File: src/rtl/simple_loader.sv
// simple_loader: UART program loader for the simple processor's instruction memory.
// Receives 8N1 bytes (LSB first) on rx, reads a big-endian 16-bit word count N,
// then N big-endian words, writing them to consecutive addresses from 0. The
// processor is held (cpu_hold) for the whole load and until load_req drops.
//
// Ports:
//   clk       system clock
//   rst       asynchronous reset, active low
//   rx        UART serial input, idle high, asynchronous to clk
//   load_req  level: 1 = perform a load, 0 = return to idle / abort
//   mem_wren  one-cycle instruction-memory write strobe
//   mem_addr  write address
//   mem_data  write data
//   cpu_hold  1 while not idle
//   done      load finished successfully
//   err       load failed (framing error or oversize length)
//   word_cnt  words written in the current/last load
module simple_loader #(
  parameter int CLKS_PER_BIT = 434,
  parameter int ADDR_W       = 12
) (
  input  logic              clk,
  input  logic              rst,
  input  logic              rx,
  input  logic              load_req,
  output logic              mem_wren,
  output logic [ADDR_W-1:0] mem_addr,
  output logic [15:0]       mem_data,
  output logic              cpu_hold,
  output logic              done,
  output logic              err,
  output logic [15:0]       word_cnt
);

  localparam int CNT_W = $clog2(CLKS_PER_BIT);
  localparam logic [CNT_W-1:0] HALF_END = CNT_W'(CLKS_PER_BIT / 2 - 1);
  localparam logic [CNT_W-1:0] BIT_END  = CNT_W'(CLKS_PER_BIT - 1);
  localparam logic [16:0]      MAX_WORDS = 17'(2 ** ADDR_W);

  typedef enum logic [1:0] {U_IDLE, U_START, U_DATA, U_STOP} ustate_t;
  typedef enum logic [2:0] {
    S_IDLE, S_LEN_HI, S_LEN_LO, S_DATA_HI, S_DATA_LO, S_WRITE, S_DONE, S_ERR
  } state_t;

  logic             rx_p0, rx_p1, rx_p2;
  ustate_t          u_state, u_next;
  logic [CNT_W-1:0] cnt;
  logic [2:0]       bit_idx;
  logic [7:0]       shift;
  logic             byte_valid, frame_err;
  logic             half_end, bit_end;

  state_t           state, state_next;
  logic [7:0]       len_hi;
  logic [15:0]      len;
  logic [15:0]      len_rx;

  assign half_end = (cnt == HALF_END);
  assign bit_end  = (cnt == BIT_END);
  assign len_rx   = {len_hi, shift};

  // ---- UART receiver: next-state ----
  always_comb begin
    u_next = u_state;
    case (u_state)
      U_IDLE:  if (rx_p2 && !rx_p1) u_next = U_START;
      // A start bit that is high again at mid-bit is a glitch.
      U_START: if (half_end) u_next = rx_p1 ? U_IDLE : U_DATA;
      U_DATA:  if (bit_end && (bit_idx == 3'd7)) u_next = U_STOP;
      U_STOP:  if (bit_end) u_next = U_IDLE;
      default: u_next = U_IDLE;
    endcase
  end

  // ---- UART receiver: synchronizer (p0/p1), edge history (p2), control ----
  always_ff @(posedge clk or negedge rst) begin
    if (!rst) begin
      rx_p0      <= 1'b1;
      rx_p1      <= 1'b1;
      rx_p2      <= 1'b1;
      u_state    <= U_IDLE;
      cnt        <= '0;
      bit_idx    <= '0;
      byte_valid <= 1'b0;
      frame_err  <= 1'b0;
    end else begin
      rx_p0      <= rx;
      rx_p1      <= rx_p0;
      rx_p2      <= rx_p1;
      u_state    <= u_next;
      byte_valid <= (u_state == U_STOP) && bit_end && rx_p1;
      frame_err  <= (u_state == U_STOP) && bit_end && !rx_p1;
      // Counter restarts at each sample point so later samples land mid-bit.
      if ((u_state == U_IDLE) || ((u_state == U_START) && half_end) ||
          ((u_state != U_START) && bit_end))
        cnt <= '0;
      else
        cnt <= cnt + CNT_W'(1);
      if (u_state != U_DATA)
        bit_idx <= '0;
      else if (bit_end)
        bit_idx <= bit_idx + 3'd1;
    end
  end

  // Shift register holds the received byte until the next frame's data bits.
  always_ff @(posedge clk) begin
    if ((u_state == U_DATA) && bit_end)
      shift <= {rx_p1, shift[7:1]};
  end

  // ---- Loader FSM: next-state ----
  always_comb begin
    state_next = state;
    case (state)
      S_IDLE:    if (load_req) state_next = S_LEN_HI;
      S_LEN_HI:  if (byte_valid) state_next = S_LEN_LO;
      S_LEN_LO:
        if (byte_valid) begin
          if (len_rx == 16'd0)
            state_next = S_DONE;
          else if ({1'b0, len_rx} > MAX_WORDS)
            state_next = S_ERR;
          else
            state_next = S_DATA_HI;
        end
      S_DATA_HI: if (byte_valid) state_next = S_DATA_LO;
      S_DATA_LO: if (byte_valid) state_next = S_WRITE;
      S_WRITE:   state_next = ((word_cnt + 16'd1) == len) ? S_DONE : S_DATA_HI;
      S_DONE:    state_next = S_DONE;
      S_ERR:     state_next = S_ERR;
      default:   state_next = S_IDLE;
    endcase
    if (frame_err && (state != S_IDLE) && (state != S_DONE) && (state != S_ERR))
      state_next = S_ERR;
    // Abort has priority over everything, including a simultaneous frame error.
    if ((state != S_IDLE) && !load_req)
      state_next = S_IDLE;
  end

  always_comb begin
    mem_wren = (state == S_WRITE);
    cpu_hold = (state != S_IDLE);
    done     = (state == S_DONE);
    err      = (state == S_ERR);
  end

  // ---- Loader FSM: state and write-port registers ----
  always_ff @(posedge clk or negedge rst) begin
    if (!rst) begin
      state    <= S_IDLE;
      mem_addr <= '0;
      mem_data <= '0;
      word_cnt <= '0;
    end else begin
      state <= state_next;
      case (state)
        S_IDLE:
          if (load_req) begin
            mem_addr <= '0;
            word_cnt <= '0;
          end
        S_DATA_HI: if (byte_valid) mem_data[15:8] <= shift;
        S_DATA_LO: if (byte_valid) mem_data[7:0]  <= shift;
        S_WRITE: begin
          // May wrap to 0 after the last word of a full-depth image; no write follows.
          mem_addr <= mem_addr + ADDR_W'(1);
          word_cnt <= word_cnt + 16'd1;
        end
        default: ;
      endcase
    end
  end

  // Length bytes are held without reset; they are only read after being loaded.
  always_ff @(posedge clk) begin
    if ((state == S_LEN_HI) && byte_valid) len_hi <= shift;
    if ((state == S_LEN_LO) && byte_valid) len    <= len_rx;
  end

endmodule

File: config.mk
export PLATFORM = ihp-sg13g2
export DESIGN_NAME = simple_loader
export DESIGN_NICKNAME = d
export VERILOG_FILES = /design/src/rtl/simple_loader.sv
export SDC_FILE = /design/constraint.sdc
export NUM_CORES = 1
export LEC_CHECK = 0
export ABC_AREA = 1
export BUFFER_PORTS_ARGS = -buffer_cell sg13g2_buf_4
export CAP_MARGIN = 10
export CORE_ASPECT_RATIO = 1.1
export CORE_UTILIZATION = 51
export DETAILED_ROUTE_END_ITERATION = 16
export GPL_TIMING_DRIVEN = 0
export PLACE_DENSITY = 0.76
export SLEW_MARGIN = 30
export SYNTH_ARGS = -nofsm -noshare
export SYNTH_HDL_FRONTEND = slang
export SYNTH_SLANG_ARGS = --single-unit
File: constraint.sdc
create_clock -name clk -period 1.97 [get_ports clk]
set_input_delay 0.197 -clock clk [delete_from_list [all_inputs] [get_ports clk]]
set_output_delay 0.197 -clock clk [all_outputs]
set_load 0.02 [all_outputs]
==> results of run 1 <==
## power breakdown
| part | internal, mW | total, mW | switching, mW |
|---|---|---|---|
| Combinational | 0.252 | 0.672 | 0.419 |
| Sequential | 2.84 | 2.90 | 0.0655 |
| Clock | 0.634 | 1.12 | 0.490 |
## what timing repair did
| item | CTS | global route |
|---|---|---|
| pin swaps | 8 | 12 |
| hold endpoints to repair | 1 | 0 |
| endpoints found under the setup margin | 2 | 5 |
| setup buffers | 15 | 10 |
| gates resized for setup | 2 | 17 |
| hold buffers | 1 | 0 |
## final timing paths
path                              from           to  depth (start not counted)
setup / recovery           word_cnt[0]     state[2]                         15
hold / removal                load_req     state[2]                          5
setup reg to reg           word_cnt[0]     state[2]                         15
hold reg to reg                  rx_p0        rx_p1                          0
max in group asynchronous          rst  mem_addr[7]                          5
min in group asynchronous          rst       cnt[5]                          3
## stage by stage
stage	hold slack, ns	setup slack, ns	setup TNS (ns)	std cells
2_1_floorplan	0.184	0.0712	0	579
3_3_place_gp	0.185	-0.0746	-0.111	630
3_5_place_dp	0.189	-0.139	-0.263	655
4_1_cts	0.119	0.00378	0	702
5_1_grt	0.111	-0.157	-0.427	707
6_report	0.131	0.0178	0	707
## layout make-up
type                       count  area, µm²  area share (%)
sequential                    98       4810            46.5
tie                           32        232            2.25
clock buffer                  17        392            3.79
timing repair buffer          99       1100            10.6
multi-input combinational    357       3180            30.8
clock inverter                14       76.2           0.738
inverter                      73        399            3.86
buffer                        17        147            1.42
## per-layer routing
metal | global-route usage [%] | up-vias | routed length (µm)
Metal1 | - | 2119 | -
Metal2 | 20.4 | 1787 | 8270
Metal3 | 10.9 | 107 | 5870
Metal4 | 0 | 2 | 588
Metal5 | 0 | - | 13
## sequential cells by signal (all words and copies together), names as in the netlist, 2 cells and up
name / flops
shift: 8
mem_addr: 12
len: 16
bit_idx: 3
cnt: 9
word_cnt: 16
state: 3
mem_data: 16
len_hi: 8
u_state: 2
## critical path: cells and delay by family (launching register included)
kind          cells  cell delay [ns]
flops             1             0.22
simple gates     12             1.22
buf+inv           1             0.12
xor+xnor          2             0.29
## kinds of logic (layout without fill, tap and decap cells)
family          after synthesis  after routing  synth area share (%)
simple gates                239            239                  22.3
flops                        98             98                  56.2
compound gates               97             97                  10.4
buf+inv                      92            220                  7.18
xor+xnor                     16             16                  2.72
mux                           5              5                  1.06
other cells                   1             32                0.0850
## cell usage after synthesis, types with 5 or more instances
master	n
nand2_1	127
dfrbpq_1	98
o21ai_1	80
inv_1	73
nor2_1	49
nand3_1	22
buf_1	15
a21oi_1	14
nor3_1	10
xnor2_1	10
nor4_1	8
nand2b_1	7
xor2_1	6
mux2_1	5
nand4_1	5
==> impl_metrics.json, run 1 <==
{
  "post-route-period-util_pct": 99.1,
  "slowest_stage": "dfrbpq_2",
  "grt_max_degree": 17,
  "crit_chain": "nand3_1 -> nor3_2 -> nand4_1 -> buf_4 -> nor3_2 -> nand3_1 -> nor3_2 -> xnor2_1 -> xor2_1 -> nand3_1 -> nand2_1 -> nand2_1 -> nand2_2 -> nand2_2 -> nand2_2",
  "pin_count": 52,
  "max_freq_mhz": 512,
  "place_hpwl_um": 11300,
  "r2r_slack_ns": 0.02,
  "syn_to_final_growth_pct": 20.9,
  "path_clk_slew_ns": 0.04,
  "tapCellCount": 0,
  "p_leak_nw": 426,
  "yosys_warnings": 1,
  "final_layout_size_suffix_gt1_share_pct": 13.3,
  "wl_per_cell_um": 20.9,
  "slowest_delay_ns": 0.22,
  "gp_congestion": 0.452,
  "p_per_area_nw_per_um2": 455,
  "startpoint_type": "register",
  "hp-class": "in2reg",
  "numCtsBuffers": 17,
  "ant_nets": 0,
  "violations": "fanout limit",
  "overflow": 0,
  "fin_area_um2": 10300,
  "syn_area_um2": 8540,
  "crit_path_end_kind": "register",
  "die_w_um": 158,
  "die_h_um": 171,
  "maxSlewViolCount": 0,
  "antenna_found_initial": 0,
  "cts_tree": "built",
  "synth_top_area_share_pct": 56.2,
  "critPathKind": "reg2reg",
  "fp.dieArea_um2": 27000,
  "synth-seq-cells": 98,
  "grt_pass1_wl_um": 23800,
  "vias": 4015,
  "core_area_um2": 16300,
  "outcome": "complete, but fails checks",
  "period_needed_ns": 1.95,
  "final_cell_mix": "nand2_1, dfrbpq_1, inv_1, o21ai_1, buf_1",
  "slew_headroom_pct": 90.7,
  "drtPass1Iterations": 5,
  "cts_root_buf": "buf_4",
  "start_util_pct": 52.5,
  "yosysSeqAreaShare_pct": 56.2,
  "grt_usage_pct": 7.59,
  "path_max_fanout": 6,
  "viasPerCell": 5.68,
  "drtIter0Drc": 188,
  "finalClockSkew_ns": 0.00511,
  "routed_wl_um": 14700,
  "clk_latency_ns": 0.34,
  "dpl_cell_area_um2": 9690,
  "cp.arrival_ns": 2.18,
  "tightest_slew_ns": 0.233,
  "drv_fanout": 1,
  "fp-row-count": 35,
  "final_common_cell": "nand2_1",
  "syn_inst": 548,
  "cap_violations": 0,
  "synthFlopType": "dfrbpq_1",
  "antenna_cells": 0,
  "avgSynthCellArea_um2": 15.6,
  "synthTopCellsByArea": "dfrbpq_1, nand2_1, o21ai_1, inv_1, nor2_1",
  "portBuffers": 51,
  "htree_levels": 4,
  "grt_pass1_vias": 3917,
  "grt_setup_unrepaired": "true",
  "fin_util_pct": 63.5,
  "worst_ep_required_time_ns": 2.19,
  "fill_cells": 836,
  "yosys.area.top_type": "dfrbpq_1",
  "ctsLongestPathBuffers": 2,
  "post-route-drc-count": 0,
  "power_mw": 4.70,
  "hold_viol": 0,
  "setup_viol_count_final": 0,
  "irDropWorstVdd_mv": 8.39,
  "nNetsFinal": 699,
  "synth.distinct_cells": 25,
  "cts_sinks": 98
}
No activity file was read; power rests on OpenSTA's default activity.
==> inputs of run 2 (changes only) <==
clock period = 2.4 ns   (was 1.97 ns; I/O delays follow)
==> run 2 against run 1 <==
Largest cell class unchanged. The flow still finishes with violations (fanout limit). Sequential power fell by 18%. Non-clock buffer count fell by 20. Design area fell by 1.5%. Utilization fell by 0.96 points. Critical path depth rose by 1. Wire length fell by 3.2%. Global-route usage fell by 0.13 points.
==> impl_metrics.json, run 2 (synthesized netlist as in run 1, its figures left out) <==
{
  "top_regs": "len (16), mem_data (16), word_cnt (16)",
  "overflow": 0,
  "p_leak_nw": 436,
  "ctsLongestPathBuffers": 2,
  "crit_start": "word_cnt[0]",
  "cts_root_buf": "buf_4",
  "cts_tree": "built",
  "hold_path_end": "state[2]",
  "violations": "fanout limit",
  "wl_per_cell_um": 20.8,
  "wl_metal4_um": 266,
  "viasPerCell": 5.62,
  "crit_chain": "buf_16 -> nand3_1 -> nor3_2 -> nand4_1 -> buf_4 -> nor3_2 -> nand3_1 -> nor3_2 -> xnor2_1 -> xor2_1 -> nand3_1 -> nand2_1 -> nand2_1 -> nand2_1 -> nand2_1 -> nand2_1",
  "die_w_um": 158,
  "cpMostUsedCell": "nand2_1",
  "switching_power_mw": 0.790,
  "tapCellCount": 0,
  "routed_wl_um": 14300,
  "period_needed_ns": 2.14,
  "wl_metal2_um": 8240,
  "slew_headroom_pct": 90.1,
  "path_clk_slew_ns": 0.04,
  "fp-row-count": 35,
  "layout.cells.non_filler": 687,
  "slowest_delay_ns": 0.23,
  "cp.arrival_ns": 2.36,
  "min_from": "load_req",
  "combPwrFrac_pct": 14.3,
  "grt_max_degree": 17,
  "outcome": "complete, but fails checks",
  "tightest_slew_ns": 0.247,
  "intPower_mw": 3.06,
  "r2r_slack_ns": 0.26,
  "place_ws_ns": 0.291,
  "rr_endpoint": "state[2]",
  "drv_fanout": 1,
  "seqPwrFrac_pct": 61.7,
  "holdPathStages": 5,
  "post-route-period-util_pct": 89.1,
  "antenna_found_initial": 0,
  "grt_setup_unrepaired": "false",
  "critPathKind": "reg2reg",
  "numCtsBuffers": 17,
  "final_common_cell": "nand2_1",
  "maxSlewViolCount": 0,
  "fin_util_pct": 62.6,
  "crit_buf_inv": 2,
  "antenna_cells": 0,
  "start_util_pct": 52.5,
  "drtIter0Drc": 213,
  "grt_pass1_vias": 3851,
  "syn_to_final_growth_pct": 19.1,
  "post-route-drc-count": 0,
  "reg2reg_from": "word_cnt[0]",
  "drtPass1Iterations": 4,
  "clk_latency_ns": 0.34,
  "max_freq_mhz": 468,
  "finalClockSkew_ns": 0.00411,
  "cts_sinks": 98,
  "finalSetupTns_ns": 0,
  "hp-class": "in2reg",
  "slowest_stage": "dfrbpq_1",
  "fin_ws_ns": 0.261,
  "path_max_fanout": 8,
  "cpLargestDelayFamily": "simple AND/OR/NAND/NOR gates",
  "clock_power_share_pct": 24.0,
  "setup_viol_count_final": 0,
  "final_layout_size_suffix_gt1_share_pct": 11.2,
  "swShare_pct": 20.5,
  "hold_viol": 0,
  "grt_pass1_wl_um": 23400,
  "core_area_um2": 16300,
  "ant_nets": 0,
  "gp_congestion": 0.452,
  "crit_path_end_kind": "register",
  "irDropWorstVdd_mv": 5.63,
  "dr_wl_metal3_um": 5770,
  "pin_count": 52,
  "worstRegToRegCells": 16,
  "nNetsFinal": 679,
  "vias": 3858,
  "p_per_area_nw_per_um2": 379,
  "final_cell_mix": "nand2_1, dfrbpq_1, inv_1, o21ai_1, buf_4",
  "fp.dieArea_um2": 27000,
  "grt_usage_pct": 7.46,
  "cap_violations": 0,
  "place_hpwl_um": 11300,
  "post-place-cells": 655,
  "die_h_um": 171,
  "htree_levels": 4,
  "worst_ep_required_time_ns": 2.62,
  "startpoint_type": "register",
  "portBuffers": 51
}
run 2: changes by cell type in the layout (fill, tap and decap cells not counted), moves of 3 or more:
cell | previous run | this run
buf_1 | 62 | 40
nand2_1 | 117 | 127
nand2_2 | 10 | 0
dfrbpq_1 | 95 | 98
dfrbpq_2 | 3 | 0
nor2_1 | 46 | 49
nor2_2 | 5 | 2
run 2: timing repair:
item,CTS,global route
setup buffers,0,0
hold endpoints to repair,0,1
gates resized for setup,0,0
hold buffers,0,1
run 2: metrics by stage:
stage | power, mW | hold slack (ns) | instance area [µm²]
3_5_place_dp | 2.95 | 0.189 | 9690
6_report | 3.85 | 0.177 | 10200
2_1_floorplan | 2.77 | 0.184 | 8770
3_3_place_gp | 2.91 | 0.185 | 9510
4_1_cts | 3.87 | 0.00463 | 10200
5_1_grt | 4.01 | 0.155 | 10200
run 2: how the worst max path moves through the flow:
stage	to	slack, ns	cells past startpoint
floorplan	state[2]	0.50	16
global placement	state[2]	0.36	16
detailed placement	state[2]	0.29	16
CTS	state[2]	0.28	16
global route	state[2]	0.04	16
finish	state[2]	0.26	16
run 2: power by group through the flow:
stage	sequential, mW	combinational, mW	clock, mW
finish	2.38	0.550	0.926
global route	2.39	0.617	1.01
CTS	2.38	0.551	0.943
detailed placement	2.40	0.550	0
global placement	2.40	0.514	0
floorplan	2.40	0.364	0
run 2: area by class of cell:
type	instances	area [µm²]
repair buffers	77	938
fillers	842	6080
multi-input cells	357	3120
inverters	73	397
clock inverters	14	76.2
clock buffers	17	392
tie cells	32	232
flip-flops and latches	98	4800
plain buffers	19	216
run 2: layer usage:
metal	vias to the layer above	global-route usage, %	part of all wire [%]
Metal1	2082	-	-
Metal2	1717	19.9	58
Metal3	59	10.8	40
Metal4	0	0	1.9
Metal5	-	0	0
run 2: tightest hold or removal path, delay by kind of cell:
family	cells	cell delay [ns]
and+or+nand+nor	2	0.09
buffers and inverters	2	0.09
AOI/OAI and AO/OA	1	0.06
==> inputs of run 3 (changes only) <==
BUFFER_PORTS_ARGS = unset   (was -buffer_cell sg13g2_buf_4)
DONT_BUFFER_PORTS = 1   (was unset)
PLACE_DENSITY = 0.72   (was 0.76)
==> run 3 against run 2 <==
The run still ends with fanout limit unresolved. Non-clock buffer count decreased by 59. Fmax decreased by 3.4%. Sequential power about the same. Wire length decreased by 4.1%. Count of clock-buffer cells in the layout unchanged. Clock skew increased by 0.0040 ns. Cell count decreased by 8.6%. Sequential share of layout area increased by 3.9 points. Highest routed layer is now Metal5.
==> impl_metrics.json, run 3 (synthesized netlist as in run 1, its figures left out) <==
{
  "fp.dieArea_um2": 27000,
  "slew_headroom_pct": 83.8,
  "tightest_slew_ns": 0.407,
  "fin_util_pct": 57.8,
  "tapCellCount": 0,
  "place_ws_ns": 0.208,
  "cap_violations": 0,
  "core_area_um2": 16300,
  "ant_nets": 0,
  "violations": "fanout limit",
  "cts_sinks": 98,
  "grt_usage_pct": 7.01,
  "path_clk_slew_ns": 0.04,
  "cts_root_buf": "buf_4",
  "htree_levels": 4,
  "post-place-cells": 592,
  "antenna_cells": 0,
  "antenna_found_initial": 0,
  "outcome": "complete, but fails checks",
  "cp.arrival_ns": 2.44,
  "crit_buf_inv": 2,
  "grt_pass1_wl_um": 21700,
  "dpl_cell_area_um2": 8860,
  "switching_power_mw": 0.774,
  "ctsLongestPathBuffers": 2,
  "fin_area_um2": 9390,
  "slowest_stage": "dfrbpq_1",
  "drv_fanout": 2,
  "period_needed_ns": 2.21,
  "worst_ep_required_time_ns": 2.62,
  "portBuffers": 0,
  "power_mw": 3.80,
  "vias": 3563,
  "place_hpwl_um": 10000,
  "p_per_area_nw_per_um2": 404,
  "critPathKind": "reg2reg",
  "final_common_cell": "nand2_1",
  "die_h_um": 171,
  "slowest_delay_ns": 0.26,
  "irDropWorstVdd_mv": 8.73,
  "maxSlewViolCount": 0,
  "swShare_pct": 20.4,
  "cpMostUsedCell": "nand2_1",
  "combPwrFrac_pct": 12.6,
  "cts_tree": "built",
  "routed_wl_um": 13700,
  "hold_viol": 0,
  "overflow": 0,
  "seqPwrFrac_pct": 63.1,
  "drtIter0Drc": 184,
  "viasPerCell": 5.67,
  "finalClockSkew_ns": 0.00815,
  "cpLargestDelayFamily": "simple AND/OR/NAND/NOR gates",
  "final_cell_mix": "nand2_1, dfrbpq_1, inv_1, o21ai_1, nor2_1",
  "numCtsBuffers": 17,
  "p_leak_nw": 472,
  "finalSetupTns_ns": 0,
  "crit_chain": "buf_8 -> nand3_1 -> nor3_2 -> nand4_1 -> buf_4 -> nor3_2 -> nand3_1 -> nor3_2 -> xnor2_1 -> xor2_1 -> nand3_1 -> nand2_1 -> nand2_1 -> nand2_1 -> nand2_1 -> nand2_1",
  "crit_path_end_kind": "register",
  "start_util_pct": 52.5,
  "wl_per_cell_um": 21.8,
  "post-route-period-util_pct": 92.3,
  "nNetsFinal": 620,
  "gp_congestion": 0.451,
  "hold_ws_ns": 0.00954,
  "grt_max_degree": 67,
  "fp-row-count": 35,
  "layout.cells.non_filler": 628,
  "intPower_mw": 3.02,
  "top_regs": "len (16), mem_data (16), word_cnt (16)",
  "clock_power_share_pct": 24.3,
  "post-route-drc-count": 0,
  "grt_pass1_vias": 3507,
  "setup_viol_count_final": 0,
  "final_layout_size_suffix_gt1_share_pct": 4.30,
  "startpoint_type": "register",
  "die_w_um": 158,
  "max_freq_mhz": 452,
  "fin_ws_ns": 0.186,
  "drtPass1Iterations": 4,
  "hp-class": "in2async",
  "path_max_fanout": 6,
  "syn_to_final_growth_pct": 9.98,
  "pin_count": 52,
  "clk_latency_ns": 0.34
}
==> run 3: changes by cell type in the layout (fill, tap and decap cells not counted) <==
| cell | before | now |
|---|---|---|
| buf_1 | 40 | 30 |
| buf_4 | 53 | 2 |
| dfrbpq_1 | 98 | 97 |
| dfrbpq_2 | 0 | 1 |
| dlygate4sd3_1 | 1 | 3 |
==> run 3: layout make-up <==
type,instances,area [µm²]
inverter,73,397
fill,873,6860
multi-input combinational,357,3120
tie,32,232
clock inverter,14,76.2
timing repair buffer,18,158
sequential,98,4800
buffer,19,216
clock buffer,17,392
==> run 3: per-layer routing <==
metal   track usage, %  routed length [µm]
Metal2            18.8                8080
Metal3            10.1                5490
Metal4               0                 110
Metal5               0                  10
==> run 3: what timing repair did <==
item / CTS / global route
setup buffers: 0 / 2
hold buffers: 1 / 2
gates resized for setup: 0 / 1
setup endpoints to repair: 0 / 1
hold endpoints to repair: 1 / 15
==> run 3: power by group through the flow <==
stage,Clock (mW),Combinational (mW),Sequential (mW)
floorplan,0,0.364,2.40
global placement,0,0.440,2.42
detailed placement,0,0.474,2.42
CTS,0.952,0.474,2.39
global route,1.01,0.544,2.40
finish,0.925,0.478,2.40
==> run 3: worst paths after layout <==
check | slack (ns) | to | start | cells after the start
hold reg to reg | 0.19 | rx_p1 | rx_p0 | 0
setup reg to reg | 0.19 | state[2] | word_cnt[1] | 16
hold / removal | 0.01 | state[2] | rst | 0
min in group clk | 0.09 | state[2] | load_req | 4
max in group asynchronous | 1.63 | bit_idx[2] | rst | 1
setup / recovery | 0.19 | state[2] | word_cnt[1] | 16
